==> src/rtl/alu_result_display_if.sv <==
// Capture bus from the 4-bit ALU into the result display: strobe, op code,
// result nibble and the three ALU flags.
interface alu_result_display_if;
  logic       in_valid;
  logic [2:0] in_op;
  logic [3:0] in_result;
  logic       in_carry;
  logic       in_zero;
  logic       in_overflow;

  modport master (
    output in_valid, in_op, in_result, in_carry, in_zero, in_overflow
  );

  modport slave (
    input  in_valid, in_op, in_result, in_carry, in_zero, in_overflow
  );
endinterface

==> src/rtl/alu_result_display.sv <==
// Captures ALU result/flags/op and drives a 4-digit multiplexed active-low
// seven-segment display plus flag LEDs. Optional overflow blink: ALU_DISP_BLINK_EN.
module alu_result_display #(
  parameter int unsigned SCAN_DIV     = 1000,
  parameter int unsigned BLINK_ROUNDS = 64
) (
  input  logic                 clk,
  input  logic                 rst,
  alu_result_display_if.slave  alu,
  output logic [7:0]           seg_out,
  output logic [3:0]           digit_sel,
  output logic [2:0]           flag_led
);

  if (SCAN_DIV < 2 || BLINK_ROUNDS < 1) begin : g_param_check
    $error("alu_result_display: SCAN_DIV must be >= 2 and BLINK_ROUNDS >= 1");
  end

  localparam int unsigned        DIV_W    = $clog2(SCAN_DIV);
  localparam logic [DIV_W-1:0]   DIV_LAST = DIV_W'(SCAN_DIV - 1);

  localparam logic [7:0] SEG_BLANK = 8'hFF;
  localparam logic [7:0] SEG_DASH  = 8'hBF;
  localparam logic [7:0] SEG_E     = 8'h86;
  localparam logic [7:0] DP_ON     = 8'h7F;

  typedef enum logic [1:0] {
    DIG_VALUE = 2'd0,
    DIG_SIGN  = 2'd1,
    DIG_OVF   = 2'd2,
    DIG_OP    = 2'd3
  } digit_t;

  function automatic logic [7:0] hex_glyph(input logic [3:0] v);
    case (v)
      4'h0: return 8'hC0;
      4'h1: return 8'hF9;
      4'h2: return 8'hA4;
      4'h3: return 8'hB0;
      4'h4: return 8'h99;
      4'h5: return 8'h92;
      4'h6: return 8'h82;
      4'h7: return 8'hF8;
      4'h8: return 8'h80;
      4'h9: return 8'h90;
      4'hA: return 8'h88;
      4'hB: return 8'h83;
      4'hC: return 8'hC6;
      4'hD: return 8'hA1;
      4'hE: return 8'h86;
      default: return 8'h8E;
    endcase
  endfunction

  // Captured ALU state
  logic [2:0] op_q;
  logic [3:0] result_q;
  logic       carry_q;
  logic       zero_q;
  logic       ovf_q;

  // NOTE: sequential state uses <= so every register samples pre-edge values.
  always_ff @(posedge clk) begin
    if (rst) begin
      op_q     <= '0;
      result_q <= '0;
      carry_q  <= 1'b0;
      zero_q   <= 1'b0;
      ovf_q    <= 1'b0;
    end else if (alu.in_valid) begin
      op_q     <= alu.in_op;
      result_q <= alu.in_result;
      carry_q  <= alu.in_carry;
      zero_q   <= alu.in_zero;
      ovf_q    <= alu.in_overflow;
    end
  end

  // Add/sub results are two's complement; 4'b1000 maps to magnitude 8.
  logic       is_arith;
  logic       neg;
  logic [3:0] value;

  assign is_arith = (op_q == 3'd0) || (op_q == 3'd1);
  assign neg      = is_arith && result_q[3];
  assign value    = neg ? (~result_q + 4'd1) : result_q;

  // Scan divider and digit index
  logic [DIV_W-1:0] div_q;
  digit_t           idx_q;
  logic             div_wrap;

  assign div_wrap = (div_q == DIV_LAST);

  always_ff @(posedge clk) begin
    if (rst) begin
      div_q <= '0;
      idx_q <= DIG_VALUE;
    end else if (div_wrap) begin
      div_q <= '0;
      idx_q <= digit_t'(idx_q + 2'd1);
    end else begin
      div_q <= div_q + DIV_W'(1);
    end
  end

  logic dark;

`ifdef ALU_DISP_BLINK_EN
  localparam int unsigned      RND_W    = $clog2(BLINK_ROUNDS + 1);
  localparam logic [RND_W-1:0] RND_LAST = RND_W'(BLINK_ROUNDS - 1);

  logic [RND_W-1:0] rounds_q;
  logic             phase_on_q;
  logic             round_end;

  assign round_end = div_wrap && (idx_q == DIG_OP);

  always_ff @(posedge clk) begin
    if (rst) begin
      rounds_q   <= '0;
      phase_on_q <= 1'b1;
    end else if (round_end) begin
      if (rounds_q == RND_LAST) begin
        rounds_q   <= '0;
        phase_on_q <= ~phase_on_q;
      end else begin
        rounds_q <= rounds_q + RND_W'(1);
      end
    end
  end

  // Only an overflowed result blinks; flag LEDs stay steady.
  assign dark = ovf_q && !phase_on_q;
`else
  assign dark = 1'b0;
`endif

  // Glyph for the digit currently selected
  logic [7:0] glyph;
  logic [3:0] sel_onehot;

  always_comb begin
    // NOTE: default first so no path through the case can infer a latch.
    glyph = SEG_BLANK;
    unique case (idx_q)
      DIG_VALUE: glyph = hex_glyph(value);
      DIG_SIGN:  glyph = neg   ? SEG_DASH : SEG_BLANK;
      DIG_OVF:   glyph = ovf_q ? SEG_E    : SEG_BLANK;
      DIG_OP:    glyph = hex_glyph({1'b0, op_q}) & DP_ON;
    endcase
  end

  assign sel_onehot = ~(4'b0001 << idx_q);

  // Segments and digit enable come from the same index in the same register
  // stage, so the pins never show one digit's glyph on another's enable.
  always_ff @(posedge clk) begin
    if (rst) begin
      seg_out   <= SEG_BLANK;
      digit_sel <= 4'b1111;
      flag_led  <= 3'b000;
    end else begin
      seg_out   <= glyph;
      digit_sel <= dark ? 4'b1111 : sel_onehot;
      flag_led  <= {ovf_q, carry_q, zero_q};
    end
  end

endmodule
==> src/flat_wrapper.sv <==
// flat-port wrapper written by rule: the top's interface ports become plain ports
module alu_result_display_flat 
#(
  parameter int unsigned SCAN_DIV     = 1000,
  parameter int unsigned BLINK_ROUNDS = 64
)
  (clk, rst, seg_out, digit_sel, flag_led, alu_in_valid, alu_in_op, alu_in_result, alu_in_carry, alu_in_zero, alu_in_overflow);
  alu_result_display_if alu_i ();
  input  logic clk;
  input  logic rst;
  output logic [7:0] seg_out;
  output logic [3:0] digit_sel;
  output logic [2:0] flag_led;
  input wire logic [$bits(alu_i.in_valid)-1:0] alu_in_valid;
  input wire logic [$bits(alu_i.in_op)-1:0] alu_in_op;
  input wire logic [$bits(alu_i.in_result)-1:0] alu_in_result;
  input wire logic [$bits(alu_i.in_carry)-1:0] alu_in_carry;
  input wire logic [$bits(alu_i.in_zero)-1:0] alu_in_zero;
  input wire logic [$bits(alu_i.in_overflow)-1:0] alu_in_overflow;
  assign alu_i.in_valid = alu_in_valid;
  assign alu_i.in_op = alu_in_op;
  assign alu_i.in_result = alu_in_result;
  assign alu_i.in_carry = alu_in_carry;
  assign alu_i.in_zero = alu_in_zero;
  assign alu_i.in_overflow = alu_in_overflow;
  alu_result_display #(.SCAN_DIV(SCAN_DIV), .BLINK_ROUNDS(BLINK_ROUNDS)) u_core (.clk(clk), .rst(rst), .alu(alu_i), .seg_out(seg_out), .digit_sel(digit_sel), .flag_led(flag_led));
endmodule
==> config.mk <==
export PLATFORM = ihp-sg13g2
export DESIGN_NAME = alu_result_display_flat
export DESIGN_NICKNAME = d
export VERILOG_FILES = /design/src/rtl/alu_result_display_if.sv /design/src/rtl/alu_result_display.sv /design/src/flat_wrapper.sv
export SDC_FILE = /design/constraint.sdc
export NUM_CORES = 1
export LEC_CHECK = 0
export BUFFER_PORTS_ARGS = -buffer_cell sg13g2_buf_2
export CAP_MARGIN = 10
export CELL_PAD_IN_SITES_DETAIL_PLACEMENT = 1
export CELL_PAD_IN_SITES_GLOBAL_PLACEMENT = 1
export CORE_MARGIN = 20
export CORE_UTILIZATION = 39
export DETAILED_ROUTE_END_ITERATION = 7
export GPL_TIMING_DRIVEN = 0
export PLACE_DENSITY = 0.73
export REMOVE_ABC_BUFFERS = 1
export SYNTH_ARGS = -nofsm -noshare
export SYNTH_HDL_FRONTEND = slang
export SYNTH_SLANG_ARGS = --single-unit
==> constraint.sdc <==
create_clock -name clk -period 0.95 [get_ports clk]
set_clock_uncertainty 0.15 [all_clocks]
set_input_delay 0.285 -clock clk [delete_from_list [all_inputs] [get_ports clk]]
set_output_delay 0.285 -clock clk [all_outputs]
set_load 0.05 [all_outputs]
=== After elaboration in Yosys (flattened, before gate mapping) ===
Memories as Yosys holds them, arrays and structs flattened. A register that Yosys moved wholly into a read port is not among the register bits.
Index checks and enable logic that the tools add are counted.

* Bits of input ports: 13
* Bits in latches: 0
* Bits in read-only memories: 168
* Bits in registers: 37
* Memories kept: 2
* RAM bits: 0

{| class="wikitable"
|+ Memories
! memory !! depth !! width !! rd ports !! clocked after Yosys merged registers in !! write ports !! line !! text
|-
| (no name shown) || 16 || 7 || 1 || 0 || 0 || alu_result_display.sv:35 || <nowiki>case (v)</nowiki>
|-
| (no name shown) || 8 || 7 || 1 || 1 || 0 || alu_result_display.sv:35 ||
|}

* Mux-type cells: 6
* $lt $le $gt $ge: 0
* Multipliers: 0
* Divide/modulo/power cells: 0
* Eq/ne operators: 5
* $add $sub $neg: 3
* Shifts and indexed selects: 1
* Reduce and logical (&&, ||, !) cells: 5
* Bitwise gates (word level): 2

{| class="wikitable"
|+ Operators with widths
! operator !! count
|-
| case mux 8 bit (4 select lines) || 1
|-
| two-way mux 7 bit || 2
|-
| adder 10 x 1 -> 10 bit (second input constant) || 1
|-
| equality test 10 bit (second input constant) || 1
|-
| NOT 4 bit || 2
|-
| two-way mux 3 bit || 2
|-
| adder 4 x 1 -> 4 bit (second input constant) || 1
|-
| equality test 2 bit (second input constant) || 2
|-
| two-way mux 4 bit || 1
|-
| left shift 1 x 2 -> 4 bit (first input constant) || 1
|-
| equality test 3 x 1 -> 1 bit (second input constant) || 1
|-
| zero test 3 bit || 1
|-
| adder 2 x 1 -> 2 bit (second input constant) || 1
|-
| equality test 2 x 1 -> 1 bit (second input constant) || 1
|-
| zero test 2 bit || 1
|-
| OR reduction 2 bit || 1
|-
| logical AND 1 bit || 1
|-
| logical OR 1 bit || 1
|}

=== Longest topological paths before layout ===
Gate-level depths: netlist of the first run.
An unclocked memory read counts as a cell.

* Word-level depth: 6
* Mapped depth: 6

=== Least setup slack after synthesis of the first run ===
Ideal clock, no wire load.

* Kind: input port to flip-flop
* Start: input alu_in_valid
* End: register with a tool-made name
* Buffers on the path: 1
* Data arrival time: 769 ps
* Setup slack: -97 ps
* Stages on the path: 6
* Cell sequence: buf_8 > mux2_1 > nand2b_2 > inv_2 > xnor2_1 > o21ai_1

{| class="wikitable"
|+ RTL lines
! what !! line !! text
|-
| start, declared || flat_wrapper.sv:14 || <nowiki>input wire logic [$bits(alu_i.in_valid)-1:0] alu_in_valid;</nowiki>
|}

=== Worst setup path in the final report of the first run ===
* Start: register u_core.op_q[2]
* End: register u_core.seg_out[0]

* Longest elaborated chain between the ends: 6
* Elaborated cells on any way between the ends: 7

{| class="wikitable"
|+ Ends and longest elaborated chain
! what !! line !! text
|-
| start, declared || alu_result_display.sv:56 || <nowiki>logic [2:0] op_q;</nowiki>
|-
| start signal, assigned || alu_result_display.sv:71 || <nowiki>op_q <= alu.in_op;</nowiki>
|-
| equality test 3 x 1 -> 1 bit or zero test 3 bit (tied branches) || alu_result_display.sv:84 || <nowiki>assign is_arith = (op_q == 3'd0) || (op_q == 3'd1);</nowiki>
|-
| logical OR 1 bit (*) || alu_result_display.sv:84 ||
|-
| logical AND 1 bit (*) || alu_result_display.sv:85 || <nowiki>assign neg = is_arith && result_q[3];</nowiki>
|-
| two-way mux 4 bit (*) || alu_result_display.sv:86 || <nowiki>assign value = neg ? (~result_q + 4'd1) : result_q;</nowiki>
|-
| memory (16 x 7 bit) (*) || - ||
|-
| case mux 8 bit (4 select lines) (*) || alu_result_display.sv:146 || <nowiki>unique case (idx_q)</nowiki>
|-
| end signal, assigned || alu_result_display.sv:164 || <nowiki>seg_out <= glyph;</nowiki>
|-
| end, declared || alu_result_display.sv:10 || <nowiki>output logic [7:0] seg_out,</nowiki>
|}

Every way passes the cells marked *; elsewhere a longest branch is shown, timed or not.
A chain may end at the register's enable or synchronous reset.

==> results_dict.tcl, run 1 <==
set metrics [dict create \
    cp-end-kind "register" \
    drt_iter0_markers 104 \
    yosysMostFrequentCell "dfrbpq_1" \
    area_growth_pct 41.08 \
    p_leak_nw 250.1 \
    synth_cell_types 33 \
    port_buffers 27 \
    gr-usage-all-layers 0.05445 \
    synth_area_mm2 0.003886 \
    rsz0062_at_grt "yes" \
    nNetsFinal 352 \
    critical_path.slowest_cell "dfrbpq_2" \
    critPathMaxFanout 6 \
    drt_first_pass_iters 4 \
    synth_largest_area_cell "dfrbpq_1" \
    dpl.cell_count 300 \
    min_period_ns 1.051 \
    wl_per_cell_um 22.73 \
    violations "negative setup slack" \
    ys_seq_area_frac 0.5546 \
    maxSlewHeadroom 0.9395 \
    syn_inst 222 \
    final-hold-violation-count 0 \
    drive_gt1_frac 0.3314 \
    cts_buffers 9 \
    post-route-period-util 1.106 \
    utilization 0.5840 \
    gr-total-overflow 0 \
    grt_max_degree 9 \
    grt_use_metal4 0 \
    synth_flop_cell "dfrbpq_1" \
    drtAntennaViolNets 0 \
    slowest_delay_ns 0.20 \
    io_pins 28 \
    vias 1824 \
    critPathBufInv 1 \
    grtUsagemetal2 0.1482 \
    fillerInstances 609 \
    synth.top_cells.by_count "44 x dfrbpq_1, 24 x nor2_1, 20 x nand2_1" \
    clockBufferDepth 2 \
    finalSetupViolCount 17 \
    max_freq_mhz 951.8 \
    fp.coreArea_mm2 0.009390 \
    synth-warning-count 1 \
    worst_pin_slew_ns 0.1516 \
    slew_violations 0 \
    well_tap_count 0 \
    cp_data_arrival_time_ns 1.00 \
    drc 0 \
    grt-busiest-layer "Metal2" \
    status "complete, but fails checks" \
    grt_first_pass_wirelength_um 11680 \
    setup_slack_ns -0.1007 \
    drv_fanout 0 \
    metal3_usage 0.07837 \
    via_per_inst 5.349 \
    ff_latch_area_mm2 0.002199 \
    die_area_mm2 0.01955 \
    fin_hold_ws_ns 0.07571 \
    htreeDepth 3 \
    crit_chain "o21ai_1 -> buf_2 -> o21ai_1 -> a22oi_1 -> a22oi_1" \
    fp.dieW_um 139.8 \
    multi_input_area_mm2 0.001684 \
    cp-start-kind "register" \
    synth_area_leaders "dfrbpq_1 55%, nor2_1 4.5%, a21oi_1 4.2%" \
    final_cells 341 \
    syn_avg_cell_area_um2 17.51 \
    hold_class "input port to register" \
    fp.dieH_um 139.8 \
    routed_wirelength_um 7752 \
    clk_latency_ns 0.23 \
    synth-seq-cells 44 \
    dp_hpwl_um 4991 \
    globalplace.congestion 0.4717 \
    critical_path_required_ns 0.90 \
    power_density_mw_per_mm2 703.1 \
    diodes 0 \
    start_util 0.4139 \
    grt_antenna_before_repair 0 \
    setup.worst_path.class "register to register" \
    power_mw 3.855 \
    grt_pass1_vias 1876 \
    critPathTopFamily "compound AO/OA/AOI/OAI gates" \
    cap_violations 0 \
    cts_tree "done" \
    synth_top_cell_area_share 0.5546 \
    cts_root_buf "buf_4" \
    clock_sinks 44 \
    cts.clk_slew.worst_paths_ns 0.04 \
    post-place-ws_ns -0.5993 \
    rows 25 \
    irDropWorstVdd_v 0.007358 \
]
## area by class of cell
| type | instances | share of cell area |
|---|---|---|
| Multi-Input combinational cell | 160 | 0.3071 |
| Tie cell | 44 | 0.05824 |
| Sequential cell | 44 | 0.4011 |
| Clock inverter | 4 | 0.003971 |
| Timing Repair Buffer | 75 | 0.1992 |
| Inverter | 5 | 0.006618 |
| Clock buffer | 9 | 0.02383 |
## worst reg2reg max path, stage by stage (launching register included)
cell      delay, ns
dfrbpq_2       0.20
o21ai_1        0.10
buf_2          0.14
o21ai_1        0.09
a22oi_1        0.13
a22oi_1        0.11
## worst paths after layout
kind / cells past startpoint / to / start / slack [ns]
min: 3 / u_core.carry_q / alu_in_carry / 0.08
min reg2reg: 1 / u_core.flag_led[0] / u_core.zero_q / 0.13
max reg2reg: 5 / u_core.seg_out[0] / u_core.op_q[2] / -0.10
max: 5 / u_core.seg_out[0] / u_core.op_q[2] / -0.10
## through the flow
step	area [um^2]	setup TNS, ns
after CTS	5343	-0.9023
after global routing	5483	-2.423
after floorplan	4082	-0.4082
after global placement	4327	-6.004
final	5483	-0.9620
after detailed placement	4473	-11.95
## repair_timing
| item | in CTS | in global routing |
|---|---|---|
| cloned | 0 | 0 |
| hold buffers | 0 | 0 |
| pin swaps | 31 | 20 |
| gates resized for setup | 98 | 22 |
| setup buffers | 25 | 10 |
| endpoints found under the setup margin | 42 | 36 |
## power by group
| part | total (mW) | internal [mW] | switching (mW) |
|---|---|---|---|
| sequential | 2.62 | 2.58 | 0.0388 |
| combinational | 0.469 | 0.238 | 0.230 |
| clock | 0.768 | 0.360 | 0.407 |
| total | 3.86 | 3.18 | 0.677 |
## kinds of logic after synthesis
kind of cell / share of synthesized area
mux: 0.01401
xor+xnor: 0.05229
flops: 0.5546
compound gates: 0.1055
other cells: 0.001867
simple gates: 0.2339
buf+inv: 0.03782
## metal layers
layer	up-vias	wire (um)
Metal1	976	-
Metal2	820	4559
Metal3	28	3048
Metal4	0	144
Metal5	-	0
## placed cells by master (no fill, tap or decap), types with 4 or more instances in the layout
cell,Yosys,layout
tiehi,1,44
buf_1,4,26
buf_8,1,24
dfrbpq_2,0,24
dfrbpq_1,44,20
nand2_1,20,17
nor2_1,24,16
o21ai_1,16,16
a21oi_1,18,16
buf_4,0,16
buf_2,7,16
nand2b_1,16,14
nor2_2,0,8
xnor2_1,7,7
xor2_1,7,7
nand3_1,6,6
inv_1,3,6
nor2b_1,7,5
nand2b_2,2,4
nor3_1,6,4
nor4_2,2,4
and2_1,4,4
No activity file was read; power rests on OpenSTA's default activity.
==> run 2, diff against run 1 <==
--- a/config.mk
+++ b/config.mk
@@ -18,3 +18,4 @@
 export SYNTH_ARGS = -nofsm -noshare
 export SYNTH_HDL_FRONTEND = slang
 export SYNTH_SLANG_ARGS = --single-unit
+export TNS_END_PERCENT = 20
==> run 2 against run 1 <==
Effect of this change:
- the flow still finishes with violations (negative setup slack)
- register-to-register slack about the same
- fmax down 0.33%
- via count down 3.6%
- routed wire length down 5.5%
- clock power about the same
- sequential power about the same
- largest power group unchanged
- first-iteration DRC count down 20%
- critical path depth unchanged
- worst hold slack better by 0.0033 ns
- power down 0.67%
==> results_dict.tcl, run 2 (synthesis results as in run 1) <==
set metrics [dict create \
    p_sw_frac 0.1739 \
    critical_path.slowest_cell "dfrbpq_2" \
    hold_class "input port to register" \
    p_comb_frac 0.116 \
    globalplace.congestion 0.4717 \
    finalSetupViolCount 15 \
    worst_pin_slew_ns 0.1490 \
    final-hold-violation-count 0 \
    vias 1759 \
    rrSetupSlack_ns -0.10 \
    cts_root_buf "buf_4" \
    dp_hpwl_um 4991 \
    cp_data_arrival_time_ns 1.00 \
    post-route-cell-area_mm2 0.005372 \
    port_buffers 27 \
    max_freq_mhz 948.7 \
    via_per_inst 5.220 \
    layout_commonest_cell "tiehi" \
    crit_chain "o21ai_1 -> buf_2 -> a21o_1 -> o21ai_1 -> o21ai_1" \
    violations "negative setup slack" \
    grt_antenna_before_repair 0 \
    place_area_mm2 0.004473 \
    die_area_mm2 0.01955 \
    setup.worst_path.class "register to register" \
    intPower_mw 3.163 \
    worstRegToRegCells 5 \
    clock_sinks 44 \
    slew_violations 0 \
    routed_wirelength_um 7327 \
    drtAntennaViolNets 0 \
    path_common_cell "o21ai_1" \
    hold_path_startpoint "alu_in_carry" \
    min_period_ns 1.054 \
    nNetsFinal 348 \
    setup_slack_ns -0.1041 \
    dpl.cell_count 300 \
    irDropWorstVdd_v 0.007360 \
    critPathMaxFanout 6 \
    drc 0 \
    layout_common_cells "44 x tiehi, 24 x buf_1, 23 x buf_8" \
    p_sw_mw 0.6661 \
    status "complete, but fails checks" \
    area_growth_pct 38.24 \
    power_density_mw_per_mm2 712.8 \
    gr-total-overflow 0 \
    drt_iter0_markers 83 \
    p_leak_nw 255.2 \
    cts_buffers 9 \
    fp.dieW_um 139.8 \
    cts_tree "done" \
    cts.clk_slew.worst_paths_ns 0.04 \
    io_pins 28 \
    clockBufferDepth 2 \
    multi_input_area_mm2 0.001664 \
    final_cells 337 \
    r2r-end "u_core.seg_out[3]" \
    ff_latch_area_mm2 0.002195 \
    drt_first_pass_iters 4 \
    cp-end-kind "register" \
    htreeDepth 3 \
    diodes 0 \
    clk_latency_ns 0.23 \
    fp.coreArea_mm2 0.009390 \
    post-route-period-util 1.110 \
    fp.dieH_um 139.8 \
    r2r-start "u_core.op_q[2]" \
    drive_gt1_frac 0.3086 \
    grt_first_pass_wirelength_um 11300 \
    rows 25 \
    well_tap_count 0 \
    grt_pass1_vias 1874 \
    pwr-share-seq 0.683 \
    critical_path_required_ns 0.90 \
    hold_depth 3 \
    cap_violations 0 \
    gr-usage-all-layers 0.05213 \
    fillerInstances 610 \
    cp-start-kind "register" \
    drv_fanout 0 \
    rsz0062_at_grt "yes" \
    maxSlewHeadroom 0.9406 \
    min_to "u_core.carry_q" \
    clkPwrFrac 0.201 \
    utilization 0.5722 \
    grt_max_degree 9 \
    wl_per_cell_um 21.74 \
    slowest_delay_ns 0.20 \
    start_util 0.4139 \
]
-- run 2: critical path, delay by kind of cell (launching register included) --
family	cells	cell delay (ns)
compound gates	4	0.43
buf+inv	1	0.15
flops	1	0.20
-- run 2: worst max-delay path by stage --
stage	startpoint	end	slack, ns	cells after the start
3_5_place_dp	alu_in_valid	register	-0.60	8
6_report	u_core.op_q[2]	u_core.seg_out[3]	-0.10	5
5_1_grt	u_core.div_q[2]	u_core.div_q[9]	-0.16	6
3_3_place_gp	rst	u_core.seg_out[1]	-0.37	5
4_1_cts	u_core.div_q[2]	u_core.div_q[9]	-0.08	6
2_1_floorplan	u_core.result_q[2]	u_core.seg_out[5]	-0.06	4
-- run 2: power groups by stage --
stage | combinational, mW | clock [mW] | sequential (mW)
after global routing | 0.485 | 0.863 | 2.62
after CTS | 0.427 | 0.806 | 2.61
final | 0.445 | 0.768 | 2.62
after floorplan | 0.147 | 0 | 2.68
after detailed placement | 0.318 | 0 | 2.62
after global placement | 0.278 | 0 | 2.64
-- run 2: per-layer routing --
metal / wire, um / part of all wire / up-vias / global-route usage
Metal1: - / - / 971 / -
Metal4: 94 / 0.013 / 0 / 0
Metal2: 4234 / 0.58 / 773 / 0.1344
Metal3: 2998 / 0.41 / 15 / 0.08072
Metal5: 0 / 0 / - / 0
-- run 2: final cells by class --
cell class / count / share of cell area
clock buffers: 9 / 0.02432
inverters: 5 / 0.006079
repair buffers: 71 / 0.1878
tie cells: 44 / 0.05944
clock inverters: 4 / 0.004053
multi-input cells: 160 / 0.3097
flip-flops and latches: 44 / 0.4086
-- run 2: stage by stage --
step	hold slack [ns]	setup WS [ns]	total power, mW	TNS, ns
after floorplan	0.1038	-0.06023	2.827	-0.4082
after detailed placement	0.1179	-0.5993	2.940	-11.95
after CTS	0.06537	-0.07742	3.842	-0.8558
after global routing	0.05730	-0.1646	3.967	-2.237
final	0.07897	-0.1041	3.829	-0.7665
after global placement	0.1110	-0.3710	2.918	-6.004
-- run 2: timing repair --
item | CTS | global route
resized for setup | 91 | 17
setup buffers | 22 | 9
endpoints found under the setup margin | 42 | 36
hold buffers | 0 | 0
pin swaps | 20 | 10
